===== config.mk =====
export PLATFORM = asap7
export DESIGN_NAME = ether_frame_rx
export DESIGN_NICKNAME = d
export VERILOG_FILES = /design/src/rtl/ether_frame_rx.sv
export SDC_FILE = /design/constraint.sdc
export NUM_CORES = 1
export LEC_CHECK = 0
export BUFFER_PORTS_ARGS = -buffer_cell BUFx4_ASAP7_75t_R
export CAP_MARGIN = 20
export CELL_PAD_IN_SITES_DETAIL_PLACEMENT = 0
export CELL_PAD_IN_SITES_GLOBAL_PLACEMENT = 1
export CORE_MARGIN = 2
export CORE_UTILIZATION = 25
export CORNER = BC
export CTS_CLUSTER_DIAMETER = 15
export DETAILED_ROUTE_END_ITERATION = 16
export HOLD_SLACK_MARGIN = 2.0
export PLACE_DENSITY_LB_ADDON = 0.08
export RECOVER_POWER = 50
export SLEW_MARGIN = 20
export SYNTH_ARGS = -nofsm -noshare
export SYNTH_HDL_FRONTEND = slang
export SYNTH_SLANG_ARGS = --single-unit

===== constraint.sdc =====
# times in ps, capacitances in fF
create_clock -name clk_in -period 265 [get_ports clk_in]
set_clock_uncertainty 15 [all_clocks]
set_input_delay 39.75 -clock clk_in [delete_from_list [all_inputs] [get_ports clk_in]]
set_output_delay 39.75 -clock clk_in [all_outputs]
set_load 2 [all_outputs]

===== src/rtl/ether_frame_rx.sv =====
// Receive side of the 58-bit bit-banged Ethernet-PHY command link.
// The serial clock and data pins are oversampled with clk_in. One MSB-first
// frame is captured per start bit. The header, separators and trailer are
// checked, and the reg/data fields of each good frame are presented and held.
module ether_frame_rx #(
   parameter int          SEQ_LEN     = 58,
   parameter int          TIMEOUT_CYC = 4096,
   parameter logic [16:0] HDR_VAL     = 17'h03000
) (
   input  logic        clk_in,
   input  logic        reset_in,
   input  logic        sclk_in,
   input  logic        sdata_in,
   input  logic        rx_en,
   output logic        busy,
   output logic        frame_valid,
   output logic [15:0] frame_reg,
   output logic [15:0] frame_data,
   output logic        frame_err,
   output logic [2:0]  err_code,
   output logic [15:0] frame_cnt
);

   localparam logic [1:0] ST_IDLE      = 2'd0;
   localparam logic [1:0] ST_SHIFT     = 2'd1;
   localparam logic [1:0] ST_CHECK     = 2'd2;
   localparam logic [1:0] ST_WAIT_IDLE = 2'd3;

   localparam logic [5:0]  LAST_BIT = 6'(SEQ_LEN - 1);
   localparam logic [12:0] TIMER_TC = 13'(TIMEOUT_CYC - 1);

   localparam logic [2:0] ERR_HDR     = 3'd1;
   localparam logic [2:0] ERR_SEP     = 3'd2;
   localparam logic [2:0] ERR_TRAILER = 3'd3;
   localparam logic [2:0] ERR_TIMEOUT = 3'd4;

   logic [2:0]         sclk_sync_q, sclk_sync_d;
   logic [1:0]         sdata_sync_q, sdata_sync_d;
   logic [1:0]         state_q, state_d;
   logic [SEQ_LEN-1:0] shift_q, shift_d;
   logic [5:0]         bit_cnt_q, bit_cnt_d;
   logic [12:0]        timer_q, timer_d;
   logic               frame_valid_q, frame_valid_d;
   logic               frame_err_q, frame_err_d;
   logic [2:0]         err_code_q, err_code_d;
   logic [15:0]        frame_reg_q, frame_reg_d;
   logic [15:0]        frame_data_q, frame_data_d;
   logic [15:0]        frame_cnt_q, frame_cnt_d;

   logic        strobe;
   logic        sample_bit;
   logic [12:0] timer_next;

   // The third sclk flop only serves the rising-edge detect. The strobe is
   // combinational, so its effect lands on the third clk_in edge after the pin moves.
   assign strobe     = sclk_sync_q[1] & ~sclk_sync_q[2];
   assign sample_bit = sdata_sync_q[1];
   assign timer_next = timer_q + 13'd1;

   assign busy        = (state_q == ST_SHIFT) || (state_q == ST_CHECK);
   assign frame_valid = frame_valid_q;
   assign frame_err   = frame_err_q;
   assign err_code    = err_code_q;
   assign frame_reg   = frame_reg_q;
   assign frame_data  = frame_data_q;
   assign frame_cnt   = frame_cnt_q;

   // Shift the asynchronous pins into the synchronizer chains
   always_comb begin
      sclk_sync_d  = {sclk_sync_q[1:0], sclk_in};
      sdata_sync_d = {sdata_sync_q[0], sdata_in};
   end

   // Frame capture FSM, inter-strobe timeout and the checker for the result
   always_comb begin
      state_d       = state_q;
      shift_d       = shift_q;
      bit_cnt_d     = bit_cnt_q;
      timer_d       = timer_q;
      frame_valid_d = 1'b0;
      frame_err_d   = 1'b0;
      err_code_d    = err_code_q;
      frame_reg_d   = frame_reg_q;
      frame_data_d  = frame_data_q;
      frame_cnt_d   = frame_cnt_q;

      if (!rx_en) begin
         state_d   = ST_IDLE;
         bit_cnt_d = 6'd0;
         timer_d   = 13'd0;
      end else begin
         case (state_q)
            ST_IDLE: begin
               if (strobe && !sample_bit) begin
                  state_d   = ST_SHIFT;
                  shift_d   = {{(SEQ_LEN-1){1'b0}}, sample_bit};
                  bit_cnt_d = 6'd1;
                  timer_d   = 13'd0;
               end
            end
            ST_SHIFT: begin
               if (strobe) begin
                  shift_d   = {shift_q[SEQ_LEN-2:0], sample_bit};
                  bit_cnt_d = bit_cnt_q + 6'd1;
                  timer_d   = 13'd0;
                  if (bit_cnt_q == LAST_BIT) begin
                     state_d = ST_CHECK;
                  end
               end else if (timer_next == TIMER_TC) begin
                  // The timeout fires as the counter reaches terminal count. The
                  // pulse then lands TIMEOUT_CYC cycles after the last strobe.
                  state_d     = ST_WAIT_IDLE;
                  timer_d     = 13'd0;
                  frame_err_d = 1'b1;
                  err_code_d  = ERR_TIMEOUT;
               end else begin
                  timer_d = timer_next;
               end
            end
            ST_CHECK: begin
               state_d = ST_WAIT_IDLE;
               if (shift_q[57:41] != HDR_VAL) begin
                  frame_err_d = 1'b1;
                  err_code_d  = ERR_HDR;
               end else if ((shift_q[40:39] != 2'b11) || (shift_q[22:21] != 2'b11)) begin
                  frame_err_d = 1'b1;
                  err_code_d  = ERR_SEP;
               end else if (shift_q[4:0] != 5'b11000) begin
                  frame_err_d = 1'b1;
                  err_code_d  = ERR_TRAILER;
               end else begin
                  frame_valid_d = 1'b1;
                  frame_reg_d   = shift_q[38:23];
                  frame_data_d  = shift_q[20:5];
                  frame_cnt_d   = frame_cnt_q + 16'd1;
               end
            end
            default: begin
               // Re-arm only once the line is seen high again, so the tail of a
               // frame cannot be taken for a new start bit.
               if (strobe && sample_bit) begin
                  state_d = ST_IDLE;
               end
            end
         endcase
      end
   end

   // State registers, all cleared immediately when reset_in drops
   always_ff @(posedge clk_in or negedge reset_in) begin
      if (!reset_in) begin
         sclk_sync_q   <= 3'd0;
         sdata_sync_q  <= 2'd0;
         state_q       <= ST_IDLE;
         shift_q       <= '0;
         bit_cnt_q     <= 6'd0;
         timer_q       <= 13'd0;
         frame_valid_q <= 1'b0;
         frame_err_q   <= 1'b0;
         err_code_q    <= 3'd0;
         frame_reg_q   <= 16'd0;
         frame_data_q  <= 16'd0;
         frame_cnt_q   <= 16'd0;
      end else begin
         sclk_sync_q   <= sclk_sync_d;
         sdata_sync_q  <= sdata_sync_d;
         state_q       <= state_d;
         shift_q       <= shift_d;
         bit_cnt_q     <= bit_cnt_d;
         timer_q       <= timer_d;
         frame_valid_q <= frame_valid_d;
         frame_err_q   <= frame_err_d;
         err_code_q    <= err_code_d;
         frame_reg_q   <= frame_reg_d;
         frame_data_q  <= frame_data_d;
         frame_cnt_q   <= frame_cnt_d;
      end
   end

endmodule


==> results.cfg, run 1 <==
[worst_hold_path]
worstHoldEndpoint = bit_cnt_q[0]
hold_start = rx_en
worstHoldPathType = input port to flip-flop
hold_depth = 5

[sta]
setup_viol = 0
hold_viol = 0
final.min_clock_period_ps = 257
worst_pin_slew_ps = 205
slew_violations = 0
holdWs_ps = 10.7
finalCritPeriodShare = 0.968
rsz0062_at_grt = false
finalSetupTns_ps = 0
slew_headroom = 0.360
timing.fmax_mhz = 3900

[logic_synthesis]
syn_avg_cell_area_um2 = 0.154
synth_top_area_share = 0.531
syn_area_um2 = 97.9
yosys_register_bits = 137
async_flop_share = 1.00
synthTopCellsByArea = DFFASRHQNx1 53%, OAI21x1 7.6%, OR3x1 7.0%
synth_ff_type = DFFASRHQNx1
yosysMostFrequentCell = DFFASRHQNx1
yosysTopAreaCell = DFFASRHQNx1
yosysWarnings = 1
synthXorXnorAreaFrac = 0.0234
yosysSeqAreaShare = 0.531
synth_cell_types = 32
synthCells = 634
synthSimpleGateAreaFrac = 0.210
synth_compound_gate_area_share = 0.169
synth_fa_ha_area_frac = 0
synth_comb_area_leader = simple AND/OR/NAND/NOR gates
synthTopCellsByCount = 137 x DFFASRHQNx1, 84 x INVx1, 78 x OR3x1

[layout]
areaGrowthSynthToFinish_pct = 23.0
largest-register = shift_q
final_util = 0.314
finalNetCount = 862
drive_above_1_share = 0.250
diodes = 0
register_area_um2 = 51.9
multiInputGateArea_um2 = 39.3
largest_register_ffs = 58
finalNonFillerCells = 1013
fillers = 1769

[clock_network]
cts-root-buf = BUFx4
numCtsBuffers = 17
ctsHoldBuffers = 15
cts_max_level = 4
cts_resized = 0
max-clock-path-buffers = 2
cts_tree = done
cts.sinks = 137
cts_post_setup_buffers_inserted = 0
clkTransAtPathRegs_ps = 12
clk_latency_ps = 64

[placement]
dp.cells = 967
io_buffers = 58
dp_hpwl_um = 1480
gp_congestion = 0.528

[floorplan]
fp.dieH_um = 23.8
row_count = 72
die_x_um = 23.8
ioPinCount = 59
start_util = 0.255
coreArea_um2 = 383
dieArea_um2 = 566

[route]
drc = 0
wl_per_cell_um = 2.14
route.m3.wl_um = 1090
first_pass_iters = 4
wl_m2_um = 925
ant_nets = 0
wl_m4_um = 109
initialDrtViolationCount = 152
via_per_inst = 6.53
drt-total-wl_um = 2170
vias = 6617

[run]
cap_violations = 0

[worst_setup_path]
worst_path_most_repeated_cell = OR4x1
ff2ff_path_depth = 6
startpoint_type = flip-flop
end_kind = flip-flop
reg2reg_to = frame_cnt[2]
arrival_ps = 291
crit_path_max_fanout = 7
worst_ep_required_time_ps = 299
crit_chain = OR4x1 > OR4x1 > OR5x1 > BUFx3 > OR3x1 > XNOR2x2
worst-setup-path-type = flip-flop to flip-flop
timing.rr.start = shift_q[21]
cp_slowest_cell = OR5x1
ff2ff_setup_slack_ps = 8
slowest_delay_ps = 45

[run_status]
status = finished clean

[global_routing]
grt_overflow = 0
grt_max_degree = 58
grt_usage = 0.0478
grt_pass1_vias = 6134
grt_pass1_wl_um = 3430

[pwr]
power.leakage_uw = 0.0652
vdd.ir_drop.worst_mv = 4.95
power_density_nw_per_um2 = 14300
## cells by family (layout without fill, tap and decap cells)
kind of cell / after synthesis / after routing
other: 1 / 137
buffers and inverters: 121 / 220
flip-flops: 137 / 137
AND/OR/NAND/NOR: 219 / 219
XOR/XNOR: 14 / 14
AO/OA/AOI/OAI: 142 / 142
## cells in the final DEF (no fill, tap or decap), types with 5 or more instances in the layout
| cell | count |
|---|---|
| OR2x2 | 11 |
| BUFx6f | 7 |
| OA21x2 | 9 |
| OA211x2 | 6 |
| AO21x1 | 15 |
| NAND3x1 | 5 |
| DFFASRHQNx1 | 137 |
| BUFx4 | 59 |
| OR5x1 | 11 |
| NOR2x1 | 12 |
| BUFx2 | 19 |
| AND2x2 | 42 |
| INVx1 | 84 |
| BUFx10 | 16 |
| INVx3 | 6 |
| AND4x1 | 11 |
| TIEHIx1 | 137 |
| OR3x1 | 78 |
| AO32x1 | 5 |
| AND3x1 | 16 |
| AOI21x1 | 33 |
| XNOR2x2 | 11 |
| NAND2x1 | 14 |
| BUFx3 | 21 |
| OAI21x1 | 64 |
| OR4x1 | 13 |
## how the worst max path moves through the flow
stage | from | end | slack, ps | cells past startpoint
6_report | shift_q[21] | frame_cnt[2] | 8 | 6
5_1_grt | shift_q[21] | frame_cnt[2] | 2 | 6
3_3_place_gp | shift_q[22] | frame_cnt[2] | 12 | 6
4_1_cts | shift_q[21] | frame_cnt[2] | 7 | 6
2_1_floorplan | shift_q[22] | frame_data[10] | 24 | 7
3_5_place_dp | shift_q[21] | frame_cnt[2] | 9 | 6
## through the flow
stage	power, uW	setup slack (ps)	area [um^2]
after floorplan	841	23.9	104
after global placement	912	12.1	114
after detailed placement	914	8.50	114
after CTS	1740	7.04	121
after global routing	1780	1.82	120
final	1720	8.49	120
## layout make-up
| class | count | area share |
|---|---|---|
| clock buffers | 22 | 0.0363 |
| clock inverters | 9 | 0.00618 |
| inverters | 85 | 0.0311 |
| multi-input cells | 375 | 0.327 |
| flip-flops and latches | 137 | 0.431 |
| well taps | 144 | 0.0349 |
| tie cells | 137 | 0.0498 |
| repair buffers | 104 | 0.0838 |
## where the power goes
| part | leakage (uW) | internal (uW) | switching, uW |
|---|---|---|---|
| Combinational | 0.0452 | 92.1 | 134 |
| Sequential | 0.0152 | 617 | 58.4 |
| Clock | 0.00470 | 481 | 336 |
| Total | 0.0652 | 1190 | 528 |
## worst max-delay path, delay by kind of cell, from the launching register on
family        cells  cell delay, ps
simple gates      4             138
buf+inv           1              25
flops             1              43
xor+xnor          1              22
## routing by layer
metal	global-route usage	part of all wire
M5	0.0121	0.021
M6	0	0
M3	0.0961	0.50
M7	0	0
M2	0.111	0.43
M4	0.0140	0.050
No activity file was read; power rests on OpenSTA's default activity.
==> run 2: changes to the inputs <==
ABC_AREA = 1   (was not set)
==> results.cfg, run 2 <==
[floorplan]
fp.dieH_um = 24.4
coreArea_um2 = 412
die_x_um = 24.4
ioPinCount = 59
row_count = 75
dieArea_um2 = 596
start_util = 0.253

[sta]
final.min_clock_period_ps = 251
slew_headroom = 0.177
finalCritPeriodShare = 0.949
finalSetupTns_ps = 0
holdWs_ps = 13.7
worst_pin_slew_ps = 263
hold_viol = 0
rsz0062_at_grt = false
slew_violations = 0
timing.fmax_mhz = 3980
setup_viol = 0

[layout]
final_cell_mix = 157 x INVx1, 137 x DFFASRHQNx1, 137 x TIEHIx1, 111 x AO21x1, 86 x NOR2x1
finalNetCount = 987
largest_register_ffs = 58
largest-register = shift_q
areaGrowthSynthToFinish_pct = 21.6
final_common_cell = INVx1
diodes = 0
fin_area_um2 = 127
drive_above_1_share = 0.178

[worst_setup_path]
cp_slowest_cell = DFFASRHQNx1
worst_ep_required_time_ps = 210
arrival_ps = 197
slowest_delay_ps = 42
crit_path_max_fanout = 5
end_kind = output port
crit_chain = BUFx3 > NOR2x1 > INVx2 > NAND2x1 > BUFx4
startpoint_type = flip-flop
worst-setup-path-type = flip-flop to output port

[clock_network]
cts-root-buf = BUFx4
numCtsBuffers = 17
cts_max_level = 4
max-clock-path-buffers = 2
cts.sinks = 137
clk_latency_ps = 64
clkTransAtPathRegs_ps = 11
cts_tree = done

[logic_synthesis]
synth_cell_types = 30
yosysWarnings = 1
yosysMostFrequentCell = INVx1
syn_avg_cell_area_um2 = 0.137
syn_area_um2 = 104
synth_ff_type = DFFASRHQNx1
synthTopCellsByCount = 158 x INVx1, 137 x DFFASRHQNx1, 111 x AO21x1
yosysTopAreaCell = DFFASRHQNx1
synthCells = 763
yosys_register_bits = 137
synthTopCellsByArea = DFFASRHQNx1 50%, AO21x1 9.3%, NOR2x1 7.3%
yosysSeqAreaShare = 0.498
async_flop_share = 1.00
synth_top_area_share = 0.498

[route]
first_pass_iters = 2
initialDrtViolationCount = 132
vias = 6624
wl_per_cell_um = 1.84
wl_m4_um = 103
via_per_inst = 5.80
drt-total-wl_um = 2110
wl_m2_um = 940
route.m3.wl_um = 1010
drc = 0
ant_nets = 0

[pwr]
vdd.ir_drop.worst_mv = 4.93
power.leakage_uw = 0.0708
power_density_nw_per_um2 = 16200

[placement]
dp_hpwl_um = 1450
gp_congestion = 0.522
io_buffers = 58
placed_cell_area_um2 = 120

[global_routing]
grt_max_degree = 69
grt_pass1_vias = 6398
grt_usage = 0.0448
grt_pass1_wl_um = 3400
grt_overflow = 0

[worst_hold_path]
worstHoldPathType = input port to flip-flop

[run_status]
status = finished clean

[run]
cap_violations = 0
## run 2: cells by family after synthesis
logic type | Yosys count | share of synthesized area
xor+xnor | 16 | 0.0246
compound gates | 160 | 0.148
other cells | 1 | 0.000420
buf+inv | 194 | 0.0946
simple gates | 255 | 0.234
flops | 137 | 0.498
## run 2: worst paths after layout
path,start,end,slack [ps],cells past startpoint
min in group asynchronous,reset_in,frame_cnt[1],15,6
max in group asynchronous,reset_in,bit_cnt_q[5],91,7
worst min register to register,sclk_sync_q[0],sclk_sync_q[1],16,1
worst max register to register,timer_q[0],timer_q[11],14,9
worst min-delay path,sclk_in,sclk_sync_q[0],14,5
worst max-delay path,state_q[1],busy,14,5
## run 2: area by class of cell
class | count | area, um^2
tie cells | 137 | 5.99
multi-input cells | 431 | 42.4
inverters | 160 | 7.04
fillers | 2054 | 286
flip-flops and latches | 137 | 51.9
clock buffers | 27 | 5.26
clock inverters | 3 | 0.262
well taps | 150 | 4.37
repair buffers | 98 | 9.45
## run 2: layer usage
metal,part of all wire,global-route usage,vias to the layer above
M7,0,0,-
M6,0,0,0
M5,0.023,0.0131,0
M4,0.049,0.0146,37
M3,0.48,0.0884,149
M2,0.45,0.103,3756
M1,-,-,2682
## run 2: repair_timing
item / CTS / global route
setup endpoints to repair: 1 / 1
setup buffers: 1 / 1
hold buffers: 16 / 0
resized for setup: 1 / 0
hold endpoints to repair: 143 / 0
## run 2: worst max-delay path, delay by kind of cell (launching register included)
kind	cells	cell delay, ps
buffers and inverters	3	57
AND/OR/NAND/NOR	2	33
flip-flops	1	42
## run 2: power by group
group	total (uW)	internal (uW)	switching [uW]
clock network	871	557	314
registers	605	581	23.3
logic	581	168	414
total	2060	1310	751
## run 2: per-stage QoR
stage           util  instances  total power (uW)  worst slack (ps)
5_1_grt        0.307       1143              2150              2.05
3_5_place_dp   0.291       1095              1200              16.3
4_1_cts        0.308       1142              2090              1.12
6_report       0.307       1143              2060              13.5
3_3_place_gp   0.291       1095              1200              17.4
2_1_floorplan      -        899              1100              19.2
==> run 3: changes to the inputs <==
clock period = 290 ps   (was 265 ps; I/O delays follow)
==> results.cfg, run 3 (same netlist as run 2, synthesis figures left out) <==
[layout]
fillers = 2002
fin_area_um2 = 126
largest-register = shift_q
final_common_cell = INVx1
drive_above_1_share = 0.167
final_cell_mix = 158 x INVx1, 137 x DFFASRHQNx1, 137 x TIEHIx1, 111 x AO21x1, 86 x NOR2x1
areaGrowthSynthToFinish_pct = 20.7
largest_register_ffs = 58
diodes = 0
finalNetCount = 973

[global_routing]
grt_pass1_wl_um = 3430
grt_usage = 0.0454
grt_max_degree = 59
grt_overflow = 0
grt_pass1_vias = 6343

[pwr]
power_density_nw_per_um2 = 15000
power.leakage_uw = 0.0696
vdd.ir_drop.worst_mv = 4.71

[worst_setup_path]
end_kind = output port
arrival_ps = 209
worst-setup-path-type = flip-flop to output port
worst_ep_required_time_ps = 232
crit_path_max_fanout = 6
startpoint_type = flip-flop

[clock_network]
clkTransAtPathRegs_ps = 12
cts_max_level = 4
numCtsBuffers = 17
cts-root-buf = BUFx4
clk_latency_ps = 64
cts_tree = done
cts.sinks = 137
max-clock-path-buffers = 2
cts_resized = 0

[floorplan]
fp.dieH_um = 24.4
row_count = 75
ioPinCount = 59
dieArea_um2 = 596
start_util = 0.253
coreArea_um2 = 412
die_x_um = 24.4

[sta]
setup_ws_ps = 22.6
final.min_clock_period_ps = 267
finalCritPeriodShare = 0.922
slew_headroom = 0.487
worst_pin_slew_ps = 164
rsz0062_at_grt = false
timing.fmax_mhz = 3740
slew_violations = 0
holdWs_ps = 8.54
finalSetupTns_ps = 0
setup_viol = 0
hold_viol = 0

[route]
wl_per_cell_um = 1.88
initialDrtViolationCount = 155
drt-total-wl_um = 2130
drc = 0
vias = 6565
first_pass_iters = 4
via_per_inst = 5.80
ant_nets = 0

[placement]
gp_congestion = 0.522
dp_hpwl_um = 1430
dp_slack_ps = 29.9
io_buffers = 58
placed_cell_area_um2 = 119

[run_status]
status = finished clean

[worst_hold_path]
worstHoldPathType = input port to flip-flop

[run]
cap_violations = 0
==> run 3: cell types whose count changed in the layout (fill, tap and decap cells not counted), sizes merged <==
| cell | before | now |
|---|---|---|
| BUF | 125 | 110 |
| INV | 163 | 166 |
==> run 3: timing repair <==
| action | CTS | global route |
|---|---|---|
| hold buffers | 13 | 0 |
| setup endpoints to repair | 1 | 0 |
| endpoints found under the hold margin | 43 | 0 |
| setup buffers | 1 | 0 |
==> run 3: power by group <==
part | switching, uW | total [uW] | internal (uW)
Combinational | 363 | 489 | 125
Sequential | 31.0 | 561 | 530
Clock | 305 | 835 | 530
Total | 699 | 1880 | 1190
==> run 3: final cells by class <==
| class | instances | area [um^2] | area share |
|---|---|---|---|
| Inverter | 160 | 7.03 | 0.0559 |
| Sequential cell | 137 | 51.9 | 0.413 |
| Clock buffer | 26 | 5.35 | 0.0425 |
| Timing Repair Buffer | 84 | 8.18 | 0.0650 |
| Tap cell | 150 | 4.37 | 0.0348 |
| Tie cell | 137 | 5.99 | 0.0476 |
| Clock inverter | 6 | 0.525 | 0.00417 |
| Multi-Input combinational cell | 431 | 42.4 | 0.337 |
==> run 3: final timing paths <==
path,from,to,slack (ps),cells past startpoint
worst min-delay path,rx_en,state_q[0],9,4
min in group asynchronous,reset_in,frame_reg[3],17,4
worst max-delay path,state_q[1],busy,23,4
worst min register to register,sclk_sync_q[0],sclk_sync_q[1],17,1
max in group asynchronous,reset_in,sclk_sync_q[0],181,4
worst max register to register,timer_q[0],timer_q[2],27,9
==> run 3: routing by layer <==
layer | GRT usage | vias to the layer above | routed length, um
M5 | 0.0126 | 0 | 45
M4 | 0.0134 | 43 | 96
M1 | - | 2656 | -
M3 | 0.0872 | 150 | 1030
M2 | 0.109 | 3716 | 956
M7 | 0 | - | 0
M6 | 0 | 0 | 0
==> run 3: stage by stage <==
stage | util | instances | total power, uW
after floorplan | - | 899 | 1000
after global placement | 0.289 | 1085 | 1070
after detailed placement | 0.289 | 1085 | 1070
after CTS | 0.306 | 1131 | 1920
after global routing | 0.305 | 1131 | 1970
final | 0.305 | 1131 | 1880
==> run 3: worst max-delay path, cell delays in order, from the launching register on <==
cell         delay (ps)
DFFASRHQNx1          61
NOR2x1               20
INVx1                22
NAND2x1              20
BUFx4                23
